Note: the PDK is modified. The flow below ran on ASAP7 with modified .lib files, in which the cells' delays, pin capacitances and power were randomly rescaled. The results are therefore not those of the original ASAP7. The other PDK files (.lef, .gds, wire RC) are unchanged.

File: src/rtl/baccarat_pkg.sv
// Shared card types and scoring helpers for the baccarat datapath and FSM.
package baccarat_pkg;

  typedef logic [3:0] card_t;

  localparam card_t CARD_EMPTY = 4'd0;
  localparam card_t CARD_ACE   = 4'd1;
  localparam card_t CARD_TEN   = 4'd10;
  localparam card_t CARD_JACK  = 4'd11;
  localparam card_t CARD_QUEEN = 4'd12;
  localparam card_t CARD_KING  = 4'd13;

  // Tens, faces, empty and the unused codes all count zero.
  function automatic logic [3:0] card_weight(card_t c);
    return (c >= CARD_ACE && c <= 4'd9) ? c : 4'd0;
  endfunction

  function automatic logic [3:0] hand_score(card_t a, card_t b, card_t c);
    logic [4:0] s;
    s = {1'b0, card_weight(a)} + {1'b0, card_weight(b)}
      + {1'b0, card_weight(c)};
    return 4'(s % 5'd10);
  endfunction

endpackage

File: src/rtl/baccarat_datapath_card7seg.sv
// Card code to active-low {g,f,e,d,c,b,a} seven-segment pattern.
module card7seg
  import baccarat_pkg::*;
(
  input  card_t      i_card,
  output logic [6:0] o_seg
);

  always_comb begin
    o_seg = 7'b1111111;
    unique case (i_card)
      CARD_ACE:   o_seg = 7'b0001000;
      4'd2:       o_seg = 7'b0100100;
      4'd3:       o_seg = 7'b0110000;
      4'd4:       o_seg = 7'b0011001;
      4'd5:       o_seg = 7'b0010010;
      4'd6:       o_seg = 7'b0000010;
      4'd7:       o_seg = 7'b1111000;
      4'd8:       o_seg = 7'b0000000;
      4'd9:       o_seg = 7'b0010000;
      CARD_TEN:   o_seg = 7'b1000000;
      CARD_JACK:  o_seg = 7'b1100001;
      CARD_QUEEN: o_seg = 7'b0011000;
      CARD_KING:  o_seg = 7'b0001001;
      default:    o_seg = 7'b1111111;
    endcase
  end

endmodule

File: src/rtl/baccarat_datapath.sv
// Baccarat card datapath: LFSR dealer, six hand registers, scores, displays.
module baccarat_datapath
  import baccarat_pkg::*;
#(
  parameter logic [7:0] SEED = 8'hA5
) (
  input  logic       slow_clock,
  input  logic       resetb,
  input  logic       load_pcard1,
  input  logic       load_pcard2,
  input  logic       load_pcard3,
  input  logic       load_dcard1,
  input  logic       load_dcard2,
  input  logic       load_dcard3,
  input  logic       ext_card_en,
  input  logic [3:0] ext_card,
  output logic [3:0] pcard3,
  output logic [3:0] pscore,
  output logic [3:0] dscore,
  output logic [6:0] HEX0,
  output logic [6:0] HEX1,
  output logic [6:0] HEX2,
  output logic [6:0] HEX3,
  output logic [6:0] HEX4,
  output logic [6:0] HEX5
);

  if (SEED == 8'h00) begin : g_bad_seed
    $error("baccarat_datapath: SEED must be nonzero");
  end

  logic [7:0] r_lfsr;
  card_t      r_pc1, r_pc2, r_pc3;
  card_t      r_dc1, r_dc2, r_dc3;
  logic       w_fb;
  card_t      w_dealt;

  assign w_fb = r_lfsr[7] ^ r_lfsr[5] ^ r_lfsr[4] ^ r_lfsr[3];

  // Card is drawn from the LFSR value before this edge's advance.
  assign w_dealt = ext_card_en ? ext_card
                 : 4'(r_lfsr % 8'd13) + 4'd1;

  always_ff @(posedge slow_clock) begin
    if (!resetb) begin
      r_lfsr <= SEED;
      r_pc1  <= CARD_EMPTY;
      r_pc2  <= CARD_EMPTY;
      r_pc3  <= CARD_EMPTY;
      r_dc1  <= CARD_EMPTY;
      r_dc2  <= CARD_EMPTY;
      r_dc3  <= CARD_EMPTY;
    end else begin
      r_lfsr <= {r_lfsr[6:0], w_fb};
      if (load_pcard1) r_pc1 <= w_dealt;
      if (load_pcard2) r_pc2 <= w_dealt;
      if (load_pcard3) r_pc3 <= w_dealt;
      if (load_dcard1) r_dc1 <= w_dealt;
      if (load_dcard2) r_dc2 <= w_dealt;
      if (load_dcard3) r_dc3 <= w_dealt;
    end
  end

  assign pcard3 = r_pc3;
  assign pscore = hand_score(r_pc1, r_pc2, r_pc3);
  assign dscore = hand_score(r_dc1, r_dc2, r_dc3);

  card7seg u_hex0 (.i_card(r_pc1), .o_seg(HEX0));
  card7seg u_hex1 (.i_card(r_pc2), .o_seg(HEX1));
  card7seg u_hex2 (.i_card(r_pc3), .o_seg(HEX2));
  card7seg u_hex3 (.i_card(r_dc1), .o_seg(HEX3));
  card7seg u_hex4 (.i_card(r_dc2), .o_seg(HEX4));
  card7seg u_hex5 (.i_card(r_dc3), .o_seg(HEX5));

endmodule

File: config.mk
export PLATFORM = asap7
export DESIGN_NAME = baccarat_datapath
export DESIGN_NICKNAME = d
export VERILOG_FILES = /design/src/rtl/baccarat_pkg.sv /design/src/rtl/baccarat_datapath_card7seg.sv /design/src/rtl/baccarat_datapath.sv
export SDC_FILE = /design/constraint.sdc
export NUM_CORES = 1
export LEC_CHECK = 0
export BC_NLDM_LIB_FILES = /design/modified/asap7sc7p5t_AO_RVT_FF_nldm_211120.lib /design/modified/asap7sc7p5t_INVBUF_RVT_FF_nldm_220122.lib /design/modified/asap7sc7p5t_OA_RVT_FF_nldm_211120.lib /design/modified/asap7sc7p5t_SIMPLE_RVT_FF_nldm_211120.lib /design/modified/asap7sc7p5t_SEQ_RVT_FF_nldm_220123.lib
export BUFFER_PORTS_ARGS = -buffer_cell BUFx3_ASAP7_75t_R
export CAP_MARGIN = 20
export CORE_MARGIN = 2
export CORE_UTILIZATION = 40
export CORNER = BC
export CTS_CLUSTER_DIAMETER = 15
export DETAILED_ROUTE_END_ITERATION = 16
export PLACE_DENSITY = 0.67
export SYNTH_ARGS = -nofsm -noshare
export SYNTH_HDL_FRONTEND = slang
export SYNTH_SLANG_ARGS = --single-unit
export TNS_END_PERCENT = 1
File: constraint.sdc
# times in ps, capacitances in fF
create_clock -name slow_clock -period 285 [get_ports slow_clock]
set_input_delay 42.75 -clock slow_clock [delete_from_list [all_inputs] [get_ports slow_clock]]
set_output_delay 42.75 -clock slow_clock [all_outputs]
set_load 0.5 [all_outputs]
File: asap7_excerpts/config.mk
# Some lines of asap7/config.mk
# A value set with ?= is a default, which the design's own settings replace.
export DONT_USE_CELLS          = *x1p*_ASAP7* *xp*_ASAP7*
export DONT_USE_CELLS          += SDF* ICG*
export PLACE_DENSITY ?= 0.60
export MIN_ROUTING_LAYER       ?= M2
export MIN_CLK_ROUTING_LAYER   ?= M4
export MAX_ROUTING_LAYER       ?= M7
File: asap7_excerpts/tech.lef
# Some lines of asap7/lef/asap7_tech_1x_201209.lef
LAYER M1
  TYPE ROUTING ;
  DIRECTION VERTICAL ;
  PITCH 0.036 ;
  WIDTH 0.018 ;
END M1
LAYER M2
  TYPE ROUTING ;
  DIRECTION HORIZONTAL ;
  WIDTH 0.018 ;
  PITCH 0.045 0.036 ;
END M2
LAYER M3
  TYPE ROUTING ;
  DIRECTION VERTICAL ;
  PITCH 0.036 ;
  WIDTH 0.018 ;
END M3
LAYER M4
  TYPE ROUTING ;
  DIRECTION HORIZONTAL ;
  PITCH 0.048 ;
  WIDTH 0.024 ;
END M4
LAYER M5
  TYPE ROUTING ;
  DIRECTION VERTICAL ;
  PITCH 0.048 ;
  WIDTH 0.024 ;
END M5
LAYER M6
  TYPE ROUTING ;
  DIRECTION HORIZONTAL ;
  PITCH 0.064 ;
  WIDTH 0.032 ;
END M6
LAYER M7
  TYPE ROUTING ;
  DIRECTION VERTICAL ;
  PITCH 0.064 ;
  WIDTH 0.032 ;
  TYPE ROUTING ;
  DIRECTION VERTICAL ;
END M7
# Some lines of asap7/lef/asap7sc7p5t_28_R_1x_220121a.lef
SITE asap7sc7p5t
  CLASS CORE ;
  SIZE 0.054 BY 0.270 ;
END asap7sc7p5t
File: asap7_excerpts/setRC.tcl
# Some lines of asap7/setRC.tcl
# Resistance in kohm and capacitance in fF, per um of wire. Final timing uses extracted values instead.
set_layer_rc -layer M2 -resistance 4.62311E-02 -capacitance 1.84542E-01
set_layer_rc -layer M3 -resistance 3.63251E-02 -capacitance 1.53955E-01
set_layer_rc -layer M4 -resistance 2.03083E-02 -capacitance 1.89434E-01
set_layer_rc -layer M5 -resistance 1.93005E-02 -capacitance 1.71593E-01
set_layer_rc -layer M6 -resistance 1.18619E-02 -capacitance 1.76146E-01
set_layer_rc -layer M7 -resistance 1.25311E-02 -capacitance 1.47030E-01
set_wire_rc -signal -resistance 3.23151E-02 -capacitance 1.73323E-01
set_wire_rc -clock -resistance 5.13971E-02 -capacitance 1.44549E-01
File: asap7_excerpts/modified/cells.lib
/* modified .lib: these are not the original PDK's values */
/* An excerpt, not the whole library; the values are the modified ones that the flow read. It holds,
   for a selection of cell families, the type with the most instances after synthesis of run 1. It
   also covers part of the worst setup path after layout of run 1. Delay tables are given for some
   arcs of that path, cut to the rows and columns near its slews and loads. Of an arc's conditions,
   only those that set its delay on the path are kept. Further tables are examples, with their first
   few index points only. All files have the units and conditions of the first. Other cells,
   attributes and tables are omitted. */
/* /design/modified/asap7sc7p5t_AO_RVT_FF_nldm_211120.lib (modified) */
library (asap7sc7p5t_AO_RVT_FF_nldm_211120) {
  delay_model : table_lookup;
  capacitive_load_unit (1,ff);
  leakage_power_unit : "1pW";
  time_unit : "1ps";
  voltage_unit : "1V";
  nom_voltage : 0.77;
  lu_table_template (delay_template_7x7_x1) {
    variable_1 : input_net_transition;
    variable_2 : total_output_net_capacitance;
  }
  power_lut_template (power_template_7x7_x1) {
    variable_1 : input_transition_time;
    variable_2 : total_output_net_capacitance;
  }
  cell (AO21x1_ASAP7_75t_R) {
    area : 0.08748;
    leakage_power () {
      value : 108.26;
    }
    pin (Y) {
      direction : output;
      function : "(A1 * A2) + (B)";
      max_capacitance : 46.08;
      internal_power () {
        related_pin : "B";
        when : "(!A1 * !A2)";
        rise_power (power_template_7x7_x1) {
          index_1 ("5, 10");
          index_2 ("0.72, 1.44, 2.88");
          values ( \
            "0.127054, 0.133031, 0.138215", \
            "0.120954, 0.125872, 0.131237" \
          );
        }
      }
    }
    pin (A1) {
      direction : input;
      capacitance : 0.713009;
    }
    pin (A2) {
      direction : input;
      capacitance : 0.729299;
    }
    pin (B) {
      direction : input;
      capacitance : 0.729632;
    }
  }
  cell (AO22x1_ASAP7_75t_R) {
    area : 0.13122;
    pin (Y) {
      direction : output;
      function : "(A1 * A2) + (B1 * B2)";
      max_capacitance : 46.08;
      timing () {
        related_pin : "A1";
        timing_sense : positive_unate;
        timing_type : combinational;
        when : "(A2 * !B1 * B2)";
        cell_rise (delay_template_7x7_x1) {
          index_1 ("10, 20, 40");
          index_2 ("0.72, 1.44, 2.88");
          values ( \
            "11.7368, 13.5017, 16.5512", \
            "13.0306, 14.8039, 17.8578", \
            "14.9855, 16.8073, 19.8912" \
          );
        }
      }
    }
    pin (A1) {
      direction : input;
      capacitance : 0.477389;
    }
    pin (A2) {
      direction : input;
      capacitance : 0.518757;
    }
    pin (B1) {
      direction : input;
      capacitance : 0.505409;
    }
    pin (B2) {
      direction : input;
      capacitance : 0.536048;
    }
  }
}
/* /design/modified/asap7sc7p5t_INVBUF_RVT_FF_nldm_220122.lib (modified) */
library (asap7sc7p5t_INVBUF_RVT_FF_nldm_211120) {
  lu_table_template (delay_template_7x7_x1) {
    variable_1 : input_net_transition;
    variable_2 : total_output_net_capacitance;
  }
  power_lut_template (power_template_7x7_x1) {
    variable_1 : input_transition_time;
    variable_2 : total_output_net_capacitance;
  }
  cell (BUFx2_ASAP7_75t_R) {
    area : 0.0729;
    leakage_power () {
      value : 117.421;
    }
    pin (Y) {
      direction : output;
      function : "A";
      max_capacitance : 92.16;
    }
    pin (A) {
      direction : input;
      capacitance : 0.611665;
    }
  }
  cell (BUFx3_ASAP7_75t_R) {
    area : 0.08748;
    pin (Y) {
      direction : output;
      function : "A";
      max_capacitance : 92.16;
      timing () {
        related_pin : "A";
        timing_sense : positive_unate;
        timing_type : combinational;
        cell_rise (delay_template_7x7_x1) {
          index_1 ("5, 10, 20, 40, 80");
          index_2 ("1.44, 2.88, 5.76");
          values ( \
            "9.51126, 10.882, 13.2582", \
            "10.7648, 12.1176, 14.4848", \
            "12.9769, 14.3459, 16.7234", \
            "15.9055, 17.3254, 19.7296", \
            "19.6882, 21.2035, 23.6725" \
          );
        }
      }
    }
    pin (A) {
      direction : input;
      capacitance : 0.735124;
    }
  }
  cell (INVx1_ASAP7_75t_R) {
    area : 0.04374;
    leakage_power () {
      value : 44.6842;
    }
    pin (Y) {
      direction : output;
      function : "!A";
      max_capacitance : 46.08;
      internal_power () {
        related_pin : "A";
        rise_power (power_template_7x7_x1) {
          index_1 ("5, 10, 20");
          index_2 ("0.72, 1.44, 2.88");
          values ( \
            "0.16392, 0.168822, 0.172845", \
            "0.157827, 0.160777, 0.163763", \
            "0.159955, 0.161108, 0.16207" \
          );
        }
      }
    }
    pin (A) {
      direction : input;
      capacitance : 0.594833;
    }
  }
  cell (INVx2_ASAP7_75t_R) {
    area : 0.05832;
    pin (Y) {
      direction : output;
      function : "!A";
      max_capacitance : 92.16;
      timing () {
        related_pin : "A";
        timing_sense : negative_unate;
        timing_type : combinational;
        cell_fall (delay_template_7x7_x1) {
          index_1 ("5, 10");
          index_2 ("1.44, 2.88, 5.76");
          values ( \
            "3.0425, 4.21901, 6.52059", \
            "3.80045, 5.23618, 7.58649" \
          );
        }
      }
    }
    pin (A) {
      direction : input;
      capacitance : 1.14879;
    }
  }
}
/* /design/modified/asap7sc7p5t_OA_RVT_FF_nldm_211120.lib (modified) */
library (asap7sc7p5t_OA_RVT_FF_nldm_211120) {
  lu_table_template (delay_template_7x7_x1) {
    variable_1 : input_net_transition;
    variable_2 : total_output_net_capacitance;
  }
  cell (OA21x2_ASAP7_75t_R) {
    area : 0.10206;
    leakage_power () {
      value : 157.463;
    }
    pin (Y) {
      direction : output;
      function : "(A1 * B) + (A2 * B)";
      max_capacitance : 92.16;
      timing () {
        related_pin : "A1";
        timing_sense : positive_unate;
        timing_type : combinational;
        cell_rise (delay_template_7x7_x1) {
          index_1 ("5, 10");
          index_2 ("1.44, 2.88");
          values ( \
            "13.2553, 15.4", \
            "14.4939, 16.6391" \
          );
        }
      }
    }
    pin (A1) {
      direction : input;
      capacitance : 0.686376;
    }
    pin (A2) {
      direction : input;
      capacitance : 0.719824;
    }
    pin (B) {
      direction : input;
      capacitance : 0.706316;
    }
  }
}
/* /design/modified/asap7sc7p5t_SIMPLE_RVT_FF_nldm_211120.lib (modified) */
library (asap7sc7p5t_SIMPLE_RVT_FF_nldm_250407) {
  lu_table_template (delay_template_7x7) {
    variable_1 : input_net_transition;
    variable_2 : total_output_net_capacitance;
  }
  cell (AND2x2_ASAP7_75t_R) {
    area : 0.08748;
    cell_leakage_power : 67.6282;
    leakage_power () {
      value : 67.6282;
    }
    pin (Y) {
      direction : output;
      function : "(A * B)";
      max_capacitance : 92.16;
      timing () {
        related_pin : "B";
        timing_sense : positive_unate;
        timing_type : combinational;
        cell_rise (delay_template_7x7) {
          index_1 ("10, 20, 40");
          index_2 ("1.44, 2.88");
          values ( \
            "16.0074, 18.5079", \
            "18.674, 21.1732", \
            "22.2, 24.7497" \
          );
        }
      }
    }
    pin (A) {
      direction : input;
      capacitance : 0.576838;
    }
    pin (B) {
      direction : input;
      capacitance : 0.588551;
    }
  }
  cell (FAx1_ASAP7_75t_R) {
    area : 0.20412;
    cell_leakage_power : 173.062;
    leakage_power () {
      value : 173.062;
    }
    pin (CON) {
      direction : output;
      function : "(!A * !B) + (!A * !CI) + (!B * !CI)";
      max_capacitance : 46.08;
      timing () {
        related_pin : "CI";
        timing_sense : negative_unate;
        timing_type : combinational;
        when : "(!A * B)";
        cell_rise (delay_template_7x7) {
          index_1 ("5, 10");
          index_2 ("0.72, 1.44, 2.88");
          values ( \
            "12.2621, 15.7949, 22.6847", \
            "13.5592, 17.1148, 24.0541" \
          );
        }
      }
    }
    pin (SN) {
      direction : output;
      function : "(A * B * !CI) + (A * !B * CI) + (!A * B * CI) + (!A * !B * !CI)";
      max_capacitance : 46.08;
    }
    pin (A) {
      direction : input;
      capacitance : 1.71636;
    }
    pin (B) {
      direction : input;
      capacitance : 1.88326;
    }
    pin (CI) {
      direction : input;
      capacitance : 1.38708;
    }
  }
  cell (NAND2x1_ASAP7_75t_R) {
    area : 0.08748;
    cell_leakage_power : 52.5764;
    leakage_power () {
      value : 52.5764;
    }
    pin (Y) {
      direction : output;
      function : "(!A) + (!B)";
      max_capacitance : 46.08;
      timing () {
        related_pin : "B";
        timing_sense : negative_unate;
        timing_type : combinational;
        cell_rise (delay_template_7x7) {
          index_1 ("5, 10, 20");
          index_2 ("0.72, 1.44, 2.88");
          values ( \
            "6.79027, 9.06018, 13.3821", \
            "8.50622, 10.8089, 15.1403", \
            "10.9504, 13.9956, 18.8186" \
          );
        }
      }
    }
    pin (A) {
      direction : input;
      capacitance : 0.949502;
    }
    pin (B) {
      direction : input;
      capacitance : 0.950884;
    }
  }
  cell (NOR2x1_ASAP7_75t_R) {
    area : 0.08748;
    cell_leakage_power : 68.8093;
    leakage_power () {
      value : 68.8093;
    }
    pin (Y) {
      direction : output;
      function : "(!A * !B)";
      max_capacitance : 46.08;
    }
    pin (A) {
      direction : input;
      capacitance : 1.1766;
    }
    pin (B) {
      direction : input;
      capacitance : 1.19253;
    }
  }
  cell (NOR2x2_ASAP7_75t_R) {
    area : 0.1458;
    pin (Y) {
      direction : output;
      function : "(!A * !B)";
      max_capacitance : 92.16;
      timing () {
        related_pin : "A";
        timing_sense : negative_unate;
        timing_type : combinational;
        cell_fall (delay_template_7x7) {
          index_1 ("5, 10");
          index_2 ("1.44, 2.88");
          values ( \
            "6.17005, 7.77158", \
            "7.51753, 9.13541" \
          );
        }
      }
    }
    pin (A) {
      direction : input;
      capacitance : 2.27697;
    }
    pin (B) {
      direction : input;
      capacitance : 2.40471;
    }
  }
  cell (OR3x1_ASAP7_75t_R) {
    area : 0.08748;
    cell_leakage_power : 92.4645;
    leakage_power () {
      value : 92.4645;
    }
    pin (Y) {
      direction : output;
      function : "(A) + (B) + (C)";
      max_capacitance : 46.08;
    }
    pin (A) {
      direction : input;
      capacitance : 0.634084;
    }
    pin (B) {
      direction : input;
      capacitance : 0.594791;
    }
    pin (C) {
      direction : input;
      capacitance : 0.62688;
    }
  }
  cell (OR4x1_ASAP7_75t_R) {
    area : 0.10206;
    pin (Y) {
      direction : output;
      function : "(A) + (B) + (C) + (D)";
      max_capacitance : 46.08;
      timing () {
        related_pin : "A";
        timing_sense : positive_unate;
        timing_type : combinational;
        cell_fall (delay_template_7x7) {
          index_1 ("5, 10");
          index_2 ("0.72, 1.44, 2.88");
          values ( \
            "20.6148, 23.346, 27.8198", \
            "21.6116, 24.3465, 28.8103" \
          );
        }
      }
    }
    pin (A) {
      direction : input;
      capacitance : 0.637222;
    }
    pin (B) {
      direction : input;
      capacitance : 0.595236;
    }
    pin (C) {
      direction : input;
      capacitance : 0.593964;
    }
    pin (D) {
      direction : input;
      capacitance : 0.61153;
    }
  }
  cell (XNOR2x2_ASAP7_75t_R) {
    area : 0.16038;
    cell_leakage_power : 118.861;
    leakage_power () {
      value : 118.861;
    }
    pin (Y) {
      direction : output;
      function : "(A * B) + (!A * !B)";
      max_capacitance : 92.16;
      timing () {
        related_pin : "A";
        timing_sense : non_unate;
        timing_type : combinational;
        cell_rise (delay_template_7x7) {
          index_1 ("5, 10, 20");
          index_2 ("1.44, 2.88");
          values ( \
            "13.6853, 15.1818", \
            "14.4479, 15.9479", \
            "15.7825, 17.2806" \
          );
        }
      }
    }
    pin (A) {
      direction : input;
      capacitance : 1.16882;
    }
    pin (B) {
      direction : input;
      capacitance : 1.09549;
    }
  }
}
/* /design/modified/asap7sc7p5t_SEQ_RVT_FF_nldm_220123.lib (modified) */
library (asap7sc7p5t_SEQ_RVT_FF_nldm_220123) {
  lu_table_template (delay_template_7x7) {
    variable_1 : input_net_transition;
    variable_2 : total_output_net_capacitance;
  }
  power_lut_template (passive_power_template_7x1) {
    variable_1 : input_transition_time;
  }
  cell (DFFHQNx1_ASAP7_75t_R) {
    area : 0.2916;
    leakage_power () {
      value : 206.456;
    }
    pin (QN) {
      direction : output;
      function : "IQN";
      max_capacitance : 46.08;
      timing () {
        related_pin : "CLK";
        timing_sense : non_unate;
        timing_type : rising_edge;
        cell_rise (delay_template_7x7) {
          index_1 ("10, 20");
          index_2 ("2.88, 5.76");
          values ( \
            "45.3944, 54.8056", \
            "48.0708, 57.4625" \
          );
        }
      }
    }
    pin (CLK) {
      direction : input;
      capacitance : 0.600311;
      internal_power () {
        when : "(!D * !QN)";
        fall_power (passive_power_template_7x1) {
          index_1 ("5, 10, 20");
          values ( \
            "1.02191, 1.01366, 1.00632" \
          );
        }
      }
    }
    pin (D) {
      direction : input;
      capacitance : 0.714552;
    }
    ff (IQN,IQNN) {
      clocked_on : "CLK";
      next_state : "!D";
    }
  }
}
# results with the modified .lib
## Word-level counts from Yosys, hierarchy flattened

Memory sizes are Yosys's and may differ from the RTL's. A register that Yosys moved wholly into a read port is not among the register bits.
Cells that the tools add are included.

| storage, ports and cells | value |
|---|---|
| memories kept | 6 |
| bits in writable memories | 0 |
| ROM bits | 672 |
| bits in latches | 0 |
| output and inout port bits | 54 |
| flip-flop bits (word level) | 32 |
| bits of input ports | 13 |

| operators by class | value |
|---|---|
| add/sub/neg operators | 5 |
| multipliers | 0 |
| divide/modulo/power cells | 3 |
| muxes and demuxes | 19 |
| order comparisons | 12 |
| bitwise operators | 3 |
| shift-type cells | 0 |
| reduce and logical (&&, ||, !) cells | 6 |
| equal/unequal tests | 0 |

Memories:

| memory | depth | width | read ports | clocked after memory_dff | write ports | RTL line | text |
|---|---|---|---|---|---|---|---|
| (no name shown) | 16 | 7 | 1 | 1 | 0 | baccarat_datapath_card7seg.sv:11 | `unique case (i_card)` |
| (no name shown) | 16 | 7 | 1 | 1 | 0 | baccarat_datapath_card7seg.sv:11 |  |
| (no name shown) | 16 | 7 | 1 | 1 | 0 | baccarat_datapath_card7seg.sv:11 |  |
| (no name shown) | 16 | 7 | 1 | 1 | 0 | baccarat_datapath_card7seg.sv:11 |  |
| (no name shown) | 16 | 7 | 1 | 1 | 0 | baccarat_datapath_card7seg.sv:11 |  |
| (no name shown) | 16 | 7 | 1 | 1 | 0 | baccarat_datapath_card7seg.sv:11 |  |

Operators by type and width:

| operator | number |
|---|---|
| $mux W4 | 19 |
| $ge A4 B1 Y1 const B | 6 |
| $le A4 B4 Y1 const B | 6 |
| $add A4 B4 Y5 | 2 |
| $add A5 B4 Y5 | 2 |
| $mod A5 B4 Y5 const B | 2 |
| $mod A8 B4 Y8 const B | 1 |
| $logic_and A1 B1 Y1 | 6 |
| $add A4 B1 Y4 const B | 1 |
| $xor A1 B1 Y1 | 3 |

## Logic depth before layout (Yosys ltp)

Gate-level depths: netlist of run 1.

| depth | value |
|---|---|
| depth after elaboration | 6 |
| mapped depth | 16 |
| mapped depth without buffers | 12 |

## Cells and area by module

A second synthesis of run 1 with hierarchy kept.

| second synthesis, totals | value |
|---|---|
| cells, all modules | 589 |
| area, all modules | 64.444 µm² |

Modules (own cells, without submodules):

| module | cells each | times used | area each (µm²) |
|---|---|---|---|
| baccarat_datapath | 408 | 1 | 46.962 |
| card7seg at u_hex2 ... | 30 | 4 | 2.901 |
| card7seg at u_hex1 | 31 | 1 | 2.960 |
| card7seg at u_hex0 | 30 | 1 | 2.916 |

## Least setup slack after synthesis of run 1

Ideal clock, no wire load.

| timing | value |
|---|---|
| path type | register to output |
| start point | register r_dc1[1] |
| end point | output dscore[1] |
| stages on the path, launching flop included | 10 |
| required time | 242.2 ps |
| path buffers | 0 |
| slack | -37.4 ps |
| data arrival time | 279.7 ps |
| cell sequence | DFFHQNx1 INVx1 AND2x2 FAx1 NOR2x1 FAx1 FAx1 OR3x1 NAND2x1 AO22x1 |

| on the way | value |
|---|---|
| word-level cells in the longest chain between the ends | 6 |
| elaborated cells between the ends (all ways) | 7 |

RTL lines:

| element | RTL line | text |
|---|---|---|
| start: declaration | baccarat_datapath.sv:34 | `card_t r_dc1, r_dc2, r_dc3;` |
| start signal: assignment | baccarat_datapath.sv:58 | `if (load_dcard1) r_dc1 <= w_dealt;` |
| $ge A4 B1 Y1 / $le A4 B4 Y1 (equally long branches) | baccarat_pkg.sv:15 | `return (c >= CARD_ACE && c <= 4'd9) ? c : 4'd0;` |
| $logic_and A1 B1 Y1 | baccarat_pkg.sv:15 |  |
| $mux W4 * | baccarat_pkg.sv:15 |  |
| $add A4 B4 Y5 * | baccarat_pkg.sv:20 | `s = {1'b0, card_weight(a)} + {1'b0, card_weight(b)}` |
| $add A5 B4 Y5 * | baccarat_pkg.sv:21 | `+ {1'b0, card_weight(c)};` |
| $mod A5 B4 Y5 * | baccarat_pkg.sv:22 | `return 4'(s % 5'd10);` |
| end: declaration | baccarat_datapath.sv:19 | `output logic [3:0] dscore,` |

Every way passes the cells marked *; elsewhere a longest branch is shown, timed or not.

## Final worst setup path of run 1

| timing | value |
|---|---|
| start point | register r_dc3[3] |
| end point | output dscore[1] |

| on the way | value |
|---|---|
| word-level cells in the longest chain between the ends | 5 |
| elaborated cells between the ends (all ways) | 6 |

RTL lines:

| element | RTL line | text |
|---|---|---|
| start: declaration | baccarat_datapath.sv:34 |  |
| start signal: assignment | baccarat_datapath.sv:60 | `if (load_dcard3) r_dc3 <= w_dealt;` |
| $ge A4 B1 Y1 / $le A4 B4 Y1 (equally long branches) | baccarat_pkg.sv:15 |  |
| $logic_and A1 B1 Y1 | baccarat_pkg.sv:15 |  |
| $mux W4 * | baccarat_pkg.sv:15 |  |
| $add A5 B4 Y5 * | baccarat_pkg.sv:21 |  |
| $mod A5 B4 Y5 * | baccarat_pkg.sv:22 |  |

Marked as above.

## The excerpt's cells in the synthesized netlist of run 1

Instances and area:

| cell | number | total area (µm²) |
|---|---|---|
| INVx1 | 94 | 4.112 |
| DFFHQNx1 | 74 | 21.578 |
| AO21x1 | 73 | 6.386 |
| AND2x2 | 36 | 3.149 |
| NOR2x1 | 36 | 3.149 |
| NAND2x1 | 34 | 2.974 |
| OA21x2 | 31 | 3.164 |
| BUFx2 | 30 | 2.187 |
| OR3x1 | 26 | 2.274 |
| AO22x1 | 19 | 2.493 |
| XNOR2x2 | 13 | 2.085 |
| FAx1 | 12 | 2.449 |
| BUFx3 | 9 | 0.787 |
| OR4x1 | 8 | 0.816 |
| INVx2 | 3 | 0.175 |
| other types (29) | 198 | 25.617 |
| all cells | 696 | 83.398 |

## Worst setup path after layout of run 1, arc by arc

Loads are pin plus wire capacitance. Wire resistance can move a delay away from a plain table lookup.

| launch | value |
|---|---|
| path type | register to output |
| launch clock arrival | 40.8 ps |

Arcs:

| cell | arc | edge in and out | input wire delay (ps) | input transition (ps) | load (fF) | cell delay (ps) |
|---|---|---|---|---|---|---|
| DFFHQNx1 | CLK to QN | rise to rise | 0.0 | 18.8 | 4.22 | 52.0 |
| AND2x2 | B to Y | rise to rise | 0.2 | 35.5 | 1.80 | 22.0 |
| FAx1 | A to SN | rise to rise | 0.1 | 10.1 | 0.88 | 26.0 |
| BUFx3 | A to Y | rise to rise | 0.1 | 24.8 | 3.12 | 15.2 |
| NOR2x2 | A to Y | rise to fall | 0.2 | 8.3 | 1.45 | 7.0 |
| FAx1 | CI to CON | fall to rise | 0.1 | 7.4 | 1.42 | 16.3 |
| FAx1 | CI to CON | rise to fall | 0.1 | 28.3 | 1.92 | 20.6 |
| FAx1 | CON to SN | fall to rise | 0.0 | 28.6 | 0.82 | 13.6 |
| BUFx3 | A to Y | rise to rise | 0.1 | 24.9 | 3.38 | 15.3 |
| INVx2 | A to Y | rise to fall | 0.4 | 8.9 | 0.74 | 2.9 |
| OR4x1 | A to Y | fall to fall | 0.1 | 3.0 | 0.96 | 21.1 |
| NAND2x1 | B to Y | fall to rise | 0.0 | 11.2 | 0.57 | 8.3 |
| AO22x1 | A1 to Y | rise to rise | 0.1 | 10.7 | 1.16 | 12.8 |
| BUFx3 | A to Y | rise to rise | 0.2 | 8.1 | 0.99 | 9.8 |

| at the end point | value |
|---|---|
| data arrival time | 285.6 ps |
| required time | 242.2 ps |
| slack | -43.4 ps |

# results with the modified .lib
==> metrics.txt, run 1 <==
# TYPE chip_impl_metric gauge
chip_impl_info{name="status",value="finished with violations"} 1
chip_impl_info{name="violations",value="negative setup slack"} 1
chip_impl_info{name="startpoint_type",value="flop"} 1
chip_impl_metric{name="worst_pin_slew",unit="ps"} 76.0
chip_impl_metric{name="m2_usage",unit="%"} 14.2
chip_impl_info{name="min_from",value="load_pcard1"} 1
chip_impl_metric{name="rr_worst_depth",unit=""} 12
chip_impl_metric{name="netlist_instances",unit=""} 696
chip_impl_metric{name="yosys_register_bits",unit=""} 74
chip_impl_metric{name="worst_ir_drop_vdd",unit="µV"} 6000
chip_impl_metric{name="drt-initial-drc-count",unit=""} 146
chip_impl_info{name="yosys_most_used_dff",value="DFFHQNx1"} 1
chip_impl_metric{name="areaGrowthSynthToFinish",unit="%"} 27.2
chip_impl_metric{name="port_buffers",unit=""} 66
chip_impl_info{name="busiest_metal_layer_after_global_routing",value="M2"} 1
chip_impl_metric{name="num_rows",unit=""} 52
chip_impl_metric{name="initial_cell_density_of_the_core",unit="%"} 41.4
chip_impl_metric{name="avgViaCountPerCell",unit=""} 6.68
chip_impl_metric{name="post_synth_instance_area",unit="µm²"} 83.4
chip_impl_metric{name="drive_gt1_share",unit="%"} 44.7
chip_impl_metric{name="cts_num_sinks",unit=""} 74
chip_impl_metric{name="dp_hpwl",unit="µm"} 1420
chip_impl_metric{name="grtUsagem3",unit="%"} 13.7
chip_impl_info{name="mostFrequentLayoutCell",value="BUFx3"} 1
chip_impl_metric{name="worst_slack",unit="ps"} -43.4
chip_impl_metric{name="fin_nets",unit=""} 908
chip_impl_metric{name="cts.clk_slew.worst_paths",unit="ps"} 19
chip_impl_info{name="mostFrequentLayoutCells",value="BUFx3 (202), INVx1 (91), DFFHQNx1 (73)"} 1
chip_impl_metric{name="route.final.wire_length",unit="µm"} 1800
chip_impl_metric{name="max-slew-margin-rel",unit="%"} 76.2
chip_impl_metric{name="crit_path_max_fanout",unit=""} 5
chip_impl_metric{name="final_design_area_no_fill",unit="µm²"} 106
chip_impl_metric{name="cts_inserted_buffers",unit=""} 9
chip_impl_metric{name="fmax",unit="MHz"} 3050
chip_impl_metric{name="via_count",unit=""} 6630
chip_impl_info{name="clk_root_buffer_cell",value="BUFx4"} 1
chip_impl_metric{name="cts-root-to-sink-buffers",unit=""} 2
chip_impl_metric{name="p_per_area",unit="nW/µm²"} 22700
chip_impl_metric{name="fill_cells",unit=""} 1062
chip_impl_metric{name="grt_pass1_vias",unit=""} 6093
chip_impl_info{name="whs_endpoint",value="r_pc1[3]"} 1
chip_impl_metric{name="synthesis.area_per_instance",unit="µm²"} 0.120
chip_impl_metric{name="die_w",unit="µm"} 18.4
chip_impl_info{name="rr_endpoint",value="u_hex0.o_seg[4]"} 1
chip_impl_info{name="criticalPathCategory",value="flop to output port"} 1
chip_impl_metric{name="cts_hold_buf",unit=""} 0
chip_impl_info{name="cts_tree",value="done"} 1
chip_impl_info{name="unrepaired_setup_endpoints_after_global_routing",value="yes"} 1
chip_impl_metric{name="die_height",unit="µm"} 18.4
chip_impl_metric{name="globalplace.congestion",unit=""} 0.544
chip_impl_metric{name="setup_viol",unit=""} 48
chip_impl_metric{name="ant_nets",unit=""} 0
chip_impl_info{name="min-delay-path-class",value="primary input to flop"} 1
chip_impl_metric{name="core_region_area",unit="µm²"} 202
chip_impl_metric{name="remaining_drc_errors",unit=""} 0
chip_impl_metric{name="grt_use_total",unit="%"} 6.42
chip_impl_metric{name="grt_first_pass_wirelength",unit="µm"} 2940
chip_impl_metric{name="finalHoldViolCount",unit=""} 0
chip_impl_metric{name="ys_seq_area_share",unit="%"} 25.9
chip_impl_metric{name="synth_nets",unit=""} 721
chip_impl_metric{name="critPathRequiredTime",unit="ps"} 242
chip_impl_metric{name="area_after_detailed_placement",unit="µm²"} 102
chip_impl_metric{name="routed_wire_length_per_instance",unit="µm"} 1.81
chip_impl_metric{name="number_of_distinct_library_cell_variants_in_the_gate_level_netlist_after_synthesis",unit=""} 44
chip_impl_metric{name="antenna_cells",unit=""} 0
chip_impl_metric{name="asyncSetResetFlopFracSynth",unit="%"} 0
chip_impl_metric{name="final_global_route_overflow_total",unit=""} 0
chip_impl_metric{name="finClkSkew",unit="ps"} 3.03
chip_impl_metric{name="timing_max_transition_violations_final",unit=""} 0
chip_impl_metric{name="synthesis.yosys.warnings",unit=""} 1
chip_impl_metric{name="min_delay_path_depth",unit=""} 3
chip_impl_metric{name="grt.m4_usage",unit="%"} 1.72
chip_impl_metric{name="worstSkewPairLatency",unit="ps"} 41
chip_impl_metric{name="power_leakage",unit="nW"} 85.7
chip_impl_metric{name="worst_ep_arrival_time",unit="ps"} 286
chip_impl_metric{name="die_area",unit="µm²"} 340
chip_impl_metric{name="place_worst_setup_slack",unit="ps"} -16.4
chip_impl_metric{name="setup.reg_to_reg.worst_slack",unit="ps"} -14
chip_impl_metric{name="largest_net_degree_at_the_start_of_global_routing",unit=""} 33
chip_impl_metric{name="timing.final.crit_share",unit="%"} 115
chip_impl_info{name="regToRegStartpoint",value="r_lfsr[5]"} 1
chip_impl_metric{name="cts.htree.levels",unit=""} 3
chip_impl_metric{name="drtPass1Iterations",unit=""} 4
chip_impl_info{name="worstSetupEndpointType",value="output port"} 1
chip_impl_metric{name="max_cap_viol_count",unit=""} 0
chip_impl_metric{name="num_io_pins",unit=""} 67
chip_impl_metric{name="layout_min_cycle_time",unit="ps"} 328
## routing by layer
layer / up-vias / wire length (µm)
M7: - / 0
M6: 0 / 0
M5: 0 / 42
M4: 43 / 129
M3: 286 / 926
M2: 3556 / 700
M1: 2745 / -
## through the flow
stage	setup TNS, ps	util, %	cells	hold WS (ps)	total power [mW]
2_1_floorplan	-1371	-	696	56.4	1.57
3_5_place_dp	-566	50.5	968	43.2	2.05
5_1_grt	-942	52.6	992	20.5	2.49
6_report	-562	52.6	992	22.0	2.41
4_1_cts	-545	52.4	992	19.7	2.41
3_3_place_gp	-469	50.5	968	41.9	2.05
## where the power goes
group	leakage [nW]	switching [mW]	internal [mW]
combinational	68.1	0.512	0.797
sequential	15.6	0.0314	0.730
clock	2.02	0.196	0.145
total	85.7	0.739	1.67
## critical path, stage by stage, from the launching register on
cell      delay (ps)
DFFHQNx1          52
AND2x2            22
FAx1              26
BUFx3             15
NOR2x2             7
FAx1              16
FAx1              34
BUFx3             15
INVx2              3
OR4x1             21
NAND2x1            8
AO22x1            13
BUFx3             10
## flip-flops by register name (all words and copies together) (netlist names), 7 cells and up
signal and count:
u_hex2.o_seg 7, u_hex4.o_seg 7, r_lfsr 8, u_hex3.o_seg 7, u_hex0.o_seg 7, u_hex1.o_seg 7, u_hex5.o_seg 7
## cell type report
type	instances	area (µm²)	share of cell area, %
multi-input cells	474	53.3	50.2
flip-flops and latches	74	21.6	20.3
clock inverters	7	1.69	1.59
repair buffers	227	21.3	20.1
well taps	104	3.03	2.86
clock buffers	9	0.919	0.866
inverters	97	4.33	4.08
## repair_timing
item                                    in CTS  in global routing
endpoints found under the hold margin        0                  0
gates cloned                                 0                  0
setup buffers                                8                  0
resized for setup                           16                  7
endpoints found under the setup margin      48                 51
pin swaps                                   23                 11
## logic make-up (layout without fill, tap and decap cells)
| kind of cell | count (synthesis) | count (layout) | share of synthesized area (%) |
|---|---|---|---|
| buffers and inverters | 148 | 340 | 10.9 |
| and+or+nand+nor | 220 | 220 | 25.5 |
| adders and majority gates | 18 | 18 | 3.88 |
| AOI/OAI and AO/OA | 221 | 221 | 30.9 |
| DFF | 74 | 74 | 25.9 |
| xor gates and xnor gates | 15 | 15 | 2.88 |
## worst max-delay path by stage
stage / from / to / slack (ps) / depth (start not counted)
6_report: r_dc3[3] / dscore[1] / -43 / 12
3_5_place_dp: r_lfsr[3] / u_hex0.o_seg[3] / -16 / 15
4_1_cts: r_dc3[3] / dscore[1] / -48 / 12
2_1_floorplan: r_dc1[1] / dscore[1] / -36 / 9
5_1_grt: r_dc3[3] / dscore[1] / -56 / 12
3_3_place_gp: r_lfsr[3] / u_hex2.o_seg[1] / -15 / 15
## synthesized netlist by cell type, drive strengths merged, types with 6 or more instances
cell type / count / area (µm²)
MAJ: 6 / 0.787
OR4: 8 / 0.816
AOI211: 15 / 2.62
OR5: 8 / 0.933
OA211: 17 / 1.98
XNOR2: 13 / 2.08
INV: 97 / 4.29
AND4: 7 / 0.714
OR2: 14 / 1.22
AO21: 74 / 6.49
NOR3: 16 / 2.57
NOR2: 36 / 3.15
OA21: 31 / 3.16
OR3: 29 / 2.58
AND3: 28 / 2.45
OAI22: 7 / 1.02
AOI21: 21 / 2.45
AOI22: 7 / 1.02
FA: 12 / 2.45
AO32: 7 / 0.816
NAND2: 34 / 2.97
BUF: 51 / 4.81
AO22: 19 / 2.49
OAI21: 9 / 1.05
AND2: 37 / 3.30
DFFHQN: 74 / 21.6
Power figures use the tool's default switching activity.
==> run 2, diff against run 1 <==
- ABC_AREA: unset -> 1
- PLACE_DENSITY: 0.67 -> unset
# results with the modified .lib
==> run 2 against run 1 <==
Effect of this change: the run still ends with negative setup slack unresolved; highest routed layer unchanged; largest cell class unchanged; worst setup slack got worse by 28 ps; clock power decreased by 8.5%; power increased by 20%; first-iteration DRC count decreased by 34%; non-clock buffer count increased by 38; critical path depth increased by 12; wire length decreased by 13%.
==> metrics.txt, run 2 <==
# TYPE chip_impl_metric gauge
chip_impl_info{name="status",value="finished with violations"} 1
chip_impl_info{name="violations",value="negative setup slack"} 1
chip_impl_metric{name="core_region_area",unit="µm²"} 191
chip_impl_info{name="crit_slowest_cell",value="DFFHQNx1"} 1
chip_impl_info{name="mostFrequentLayoutCell",value="BUFx3"} 1
chip_impl_metric{name="asyncSetResetFlopFracSynth",unit="%"} 0
chip_impl_info{name="most_used_standard_cell_by_instance_count_after_synthesis",value="INVx1"} 1
chip_impl_metric{name="yosys_register_bits",unit=""} 74
chip_impl_metric{name="whs",unit="ps"} 18.0
chip_impl_info{name="cts_tree",value="done"} 1
chip_impl_metric{name="finClkSkew",unit="ps"} 2.24
chip_impl_metric{name="worst_ep_arrival_time",unit="ps"} 389
chip_impl_metric{name="layout_min_cycle_time",unit="ps"} 356
chip_impl_metric{name="die_height",unit="µm"} 18.0
chip_impl_info{name="min_from",value="load_dcard1"} 1
chip_impl_metric{name="max-slew-margin-rel",unit="%"} 78.1
chip_impl_info{name="max_flop_register",value="r_lfsr"} 1
chip_impl_metric{name="fin_nets",unit=""} 935
chip_impl_metric{name="avgViaCountPerCell",unit=""} 5.81
chip_impl_metric{name="area_after_detailed_placement",unit="µm²"} 102
chip_impl_metric{name="setup_viol",unit=""} 72
chip_impl_info{name="busiest_metal_layer_after_global_routing",value="M3"} 1
chip_impl_metric{name="final_global_route_overflow_total",unit=""} 0
chip_impl_metric{name="cts_num_sinks",unit=""} 74
chip_impl_metric{name="timing.final.crit_share",unit="%"} 125
chip_impl_info{name="whs_endpoint",value="r_dc1[0]"} 1
chip_impl_metric{name="drt-initial-drc-count",unit=""} 96
chip_impl_info{name="yosys_most_used_dff",value="DFFHQNx1"} 1
chip_impl_metric{name="multi_input_area",unit="µm²"} 48.8
chip_impl_metric{name="fill_cells",unit=""} 1040
chip_impl_metric{name="num_rows",unit=""} 51
chip_impl_metric{name="die_area",unit="µm²"} 323
chip_impl_metric{name="grt.m4_usage",unit="%"} 1.91
chip_impl_info{name="regToRegStartpoint",value="r_lfsr[4]"} 1
chip_impl_metric{name="synthesis.yosys.warnings",unit=""} 1
chip_impl_metric{name="finalHoldViolCount",unit=""} 0
chip_impl_metric{name="worst_pin_slew",unit="ps"} 70.0
chip_impl_metric{name="worstSkewPairLatency",unit="ps"} 40
chip_impl_metric{name="ant_nets",unit=""} 0
chip_impl_metric{name="port_buffers",unit=""} 66
chip_impl_metric{name="drive_gt1_share",unit="%"} 41.5
chip_impl_metric{name="critical_path.n_buffers_inverters",unit=""} 5
chip_impl_metric{name="grt_pass1_vias",unit=""} 5904
chip_impl_info{name="unrepaired_setup_endpoints_after_global_routing",value="yes"} 1
chip_impl_metric{name="cts-root-to-sink-buffers",unit=""} 2
chip_impl_metric{name="cts_hold_buf",unit=""} 0
chip_impl_metric{name="route.final.wire_length",unit="µm"} 1560
chip_impl_metric{name="dp_hpwl",unit="µm"} 1340
chip_impl_info{name="rr_endpoint",value="u_hex5.o_seg[6]"} 1
chip_impl_info{name="crit_top_cell",value="AOI21x1"} 1
chip_impl_info{name="crit_path_cell_trace",value="INVx1, OA21x2, AOI21x1, NAND2x1, AOI21x1, XOR2x2, NAND2x2, AOI21x1, NOR2x1, INVx1, AOI21x1, AOI21x1, XOR2x2, NAND2x2, AOI21x1, BUFx3, OAI21x1, INVx1, AOI21x1, AOI21x1, NOR2x2, BUFx3, AO21x1, AO21x1"} 1
chip_impl_metric{name="globalplace.congestion",unit=""} 0.564
chip_impl_metric{name="num_io_pins",unit=""} 67
chip_impl_metric{name="worst_ir_drop_vdd",unit="µV"} 6070
chip_impl_metric{name="ys_seq_area_share",unit="%"} 27.6
chip_impl_info{name="min-delay-path-class",value="primary input to flop"} 1
chip_impl_metric{name="critPathRequiredTime",unit="ps"} 317
chip_impl_metric{name="max_reg_flops",unit=""} 8
chip_impl_info{name="biggest_area_consumer_among_synthesized_cells",value="DFFHQNx1"} 1
chip_impl_metric{name="post_synth_instance_area",unit="µm²"} 78.2
chip_impl_metric{name="netlist_instances",unit=""} 657
chip_impl_metric{name="fmax",unit="MHz"} 2810
chip_impl_metric{name="setup.reg_to_reg.worst_slack",unit="ps"} -71
chip_impl_metric{name="antenna_cells",unit=""} 0
chip_impl_metric{name="crit_cells",unit=""} 24
chip_impl_metric{name="routed_wire_length_per_instance",unit="µm"} 1.53
chip_impl_metric{name="max_cap_viol_count",unit=""} 0
chip_impl_metric{name="largest_net_degree_at_the_start_of_global_routing",unit=""} 22
chip_impl_metric{name="via_count",unit=""} 5910
chip_impl_metric{name="areaGrowthSynthToFinish",unit="%"} 35.3
chip_impl_metric{name="final_design_area_no_fill",unit="µm²"} 106
chip_impl_metric{name="ff_latch_area",unit="µm²"} 21.6
chip_impl_metric{name="drtPass1Iterations",unit=""} 2
chip_impl_info{name="criticalPathCategory",value="flop to flop"} 1
chip_impl_metric{name="synthesis.area_per_instance",unit="µm²"} 0.119
chip_impl_metric{name="cts.htree.levels",unit=""} 3
chip_impl_metric{name="crit_path_max_fanout",unit=""} 6
chip_impl_metric{name="initial_cell_density_of_the_core",unit="%"} 40.9
chip_impl_metric{name="final_util",unit="%"} 55.4
chip_impl_metric{name="cts_inserted_buffers",unit=""} 9
chip_impl_metric{name="die_w",unit="µm"} 18.0
chip_impl_metric{name="m2_usage",unit="%"} 12.9
chip_impl_metric{name="worst_slack",unit="ps"} -71.3
chip_impl_metric{name="grt_use_total",unit="%"} 6.10
chip_impl_metric{name="remaining_drc_errors",unit=""} 0
chip_impl_metric{name="number_of_distinct_library_cell_variants_in_the_gate_level_netlist_after_synthesis",unit=""} 29
chip_impl_info{name="clk_root_buffer_cell",value="BUFx4"} 1
chip_impl_metric{name="cts.clk_slew.worst_paths",unit="ps"} 17
chip_impl_metric{name="synth_nets",unit=""} 682
chip_impl_metric{name="grt_first_pass_wirelength",unit="µm"} 2630
chip_impl_info{name="worstSetupEndpointType",value="flop"} 1
chip_impl_info{name="synth.area.top_cells",value="DFFHQNx1 (28%), AOI21x1 (12%), NOR2x1 (9.3%)"} 1
chip_impl_metric{name="timing_max_transition_violations_final",unit=""} 0
chip_impl_info{name="gate_family_responsible_for_the_most_delay_along_the_worst_path",value="compound AO/OA/AOI/OAI gates"} 1
chip_impl_metric{name="power_leakage",unit="nW"} 84.3
chip_impl_metric{name="p_per_area",unit="nW/µm²"} 27300
chip_impl_metric{name="synth_top_cell_area_share",unit="%"} 27.6
chip_impl_info{name="startpoint_type",value="flop"} 1
chip_impl_metric{name="min_delay_path_depth",unit=""} 2
chip_impl_metric{name="rr_worst_depth",unit=""} 24
chip_impl_info{name="crit_start",value="r_lfsr[4]"} 1
chip_impl_metric{name="critPathMaxStageDelay",unit="ps"} 47
chip_impl_info{name="mostFrequentLayoutCells",value="BUFx3 (252), INVx1 (136), AOI21x1 (81)"} 1
chip_impl_info{name="synth.cells.most_frequent",value="INVx1 (138), NOR2x1 (83), AOI21x1 (81)"} 1
chip_impl_metric{name="grtUsagem3",unit="%"} 13.1
## run 2: through the flow
| stage | std cells | TNS [ps] | power (mW) | setup WS, ps |
|---|---|---|---|---|
| 2_1_floorplan | 657 | -4916 | 1.76 | -99.9 |
| 3_3_place_gp | 987 | -3424 | 2.52 | -67.5 |
| 3_5_place_dp | 987 | -3865 | 2.54 | -74.2 |
| 4_1_cts | 1007 | -3852 | 2.87 | -72.8 |
| 5_1_grt | 1017 | -4986 | 2.98 | -85.6 |
| 6_report | 1017 | -3973 | 2.89 | -71.3 |
## run 2: logic make-up (layout without fill, tap and decap cells)
kind of cell	count (synthesis)	count (layout)	share of synthesized area, %
fa+ha+maj	12	12	3.13
xor+xnor	22	22	4.53
simple gates	167	167	20.8
compound gates	215	215	33.4
flops	74	74	27.6
buf+inv	167	425	10.5
## run 2: worst register-to-register path, stage delays in order (launching register included)
cell	delay, ps
DFFHQNx1	47
INVx1	12
OA21x2	17
AOI21x1	9
NAND2x1	15
AOI21x1	8
XOR2x2	18
NAND2x2	8
AOI21x1	15
NOR2x1	17
INVx1	8
AOI21x1	6
AOI21x1	11
XOR2x2	17
NAND2x2	9
AOI21x1	9
BUFx3	15
OAI21x1	9
INVx1	6
AOI21x1	21
AOI21x1	25
NOR2x2	15
BUFx3	13
AO21x1	9
AO21x1	8
## run 2: area by class of cell
cell class              instances  share of cell area, %
clock buffers                  10                  0.979
clock inverters                 6                  0.937
inverters                     144                   6.11
multi-input cells             416                   46.1
flip-flops and latches         74                   20.4
well taps                     102                   2.81
repair buffers                265                   22.6
## run 2: power breakdown
part / total (mW) / internal [mW] / switching (mW) / leakage (nW)
Combinational: 1.80 / 1.05 / 0.748 / 67.1
Sequential: 0.781 / 0.749 / 0.0325 / 15.5
Clock: 0.312 / 0.144 / 0.168 / 1.66
Total: 2.89 / 1.94 / 0.949 / 84.3
## run 2: worst max-delay path by stage
| stage | endpoint |
|---|---|
| finish | u_hex5.o_seg[6] |
| global route | u_hex5.o_seg[6] |
| CTS | pscore[2] |
| detailed placement | u_hex1.o_seg[1] |
| global placement | u_hex3.o_seg[1] |
| floorplan | u_hex2.o_seg[1] |
## run 2: what timing repair did
| item | in CTS | in global routing |
|---|---|---|
| pin swaps | 23 | 35 |
| resized for setup | 9 | 7 |
| setup buffers | 4 | 10 |
| setup endpoints to repair | 72 | 72 |
| hold endpoints to repair | 0 | 0 |
## run 2: layer usage
| metal | part of all wire (%) | vias up | routed length [µm] |
|---|---|---|---|
| M7 | 0 | - | 0 |
| M6 | 0 | 0 | 0 |
| M5 | 2.1 | 0 | 33 |
| M4 | 6.8 | 39 | 106 |
| M3 | 52 | 191 | 813 |
| M2 | 39 | 3132 | 602 |
| M1 | - | 2548 | - |
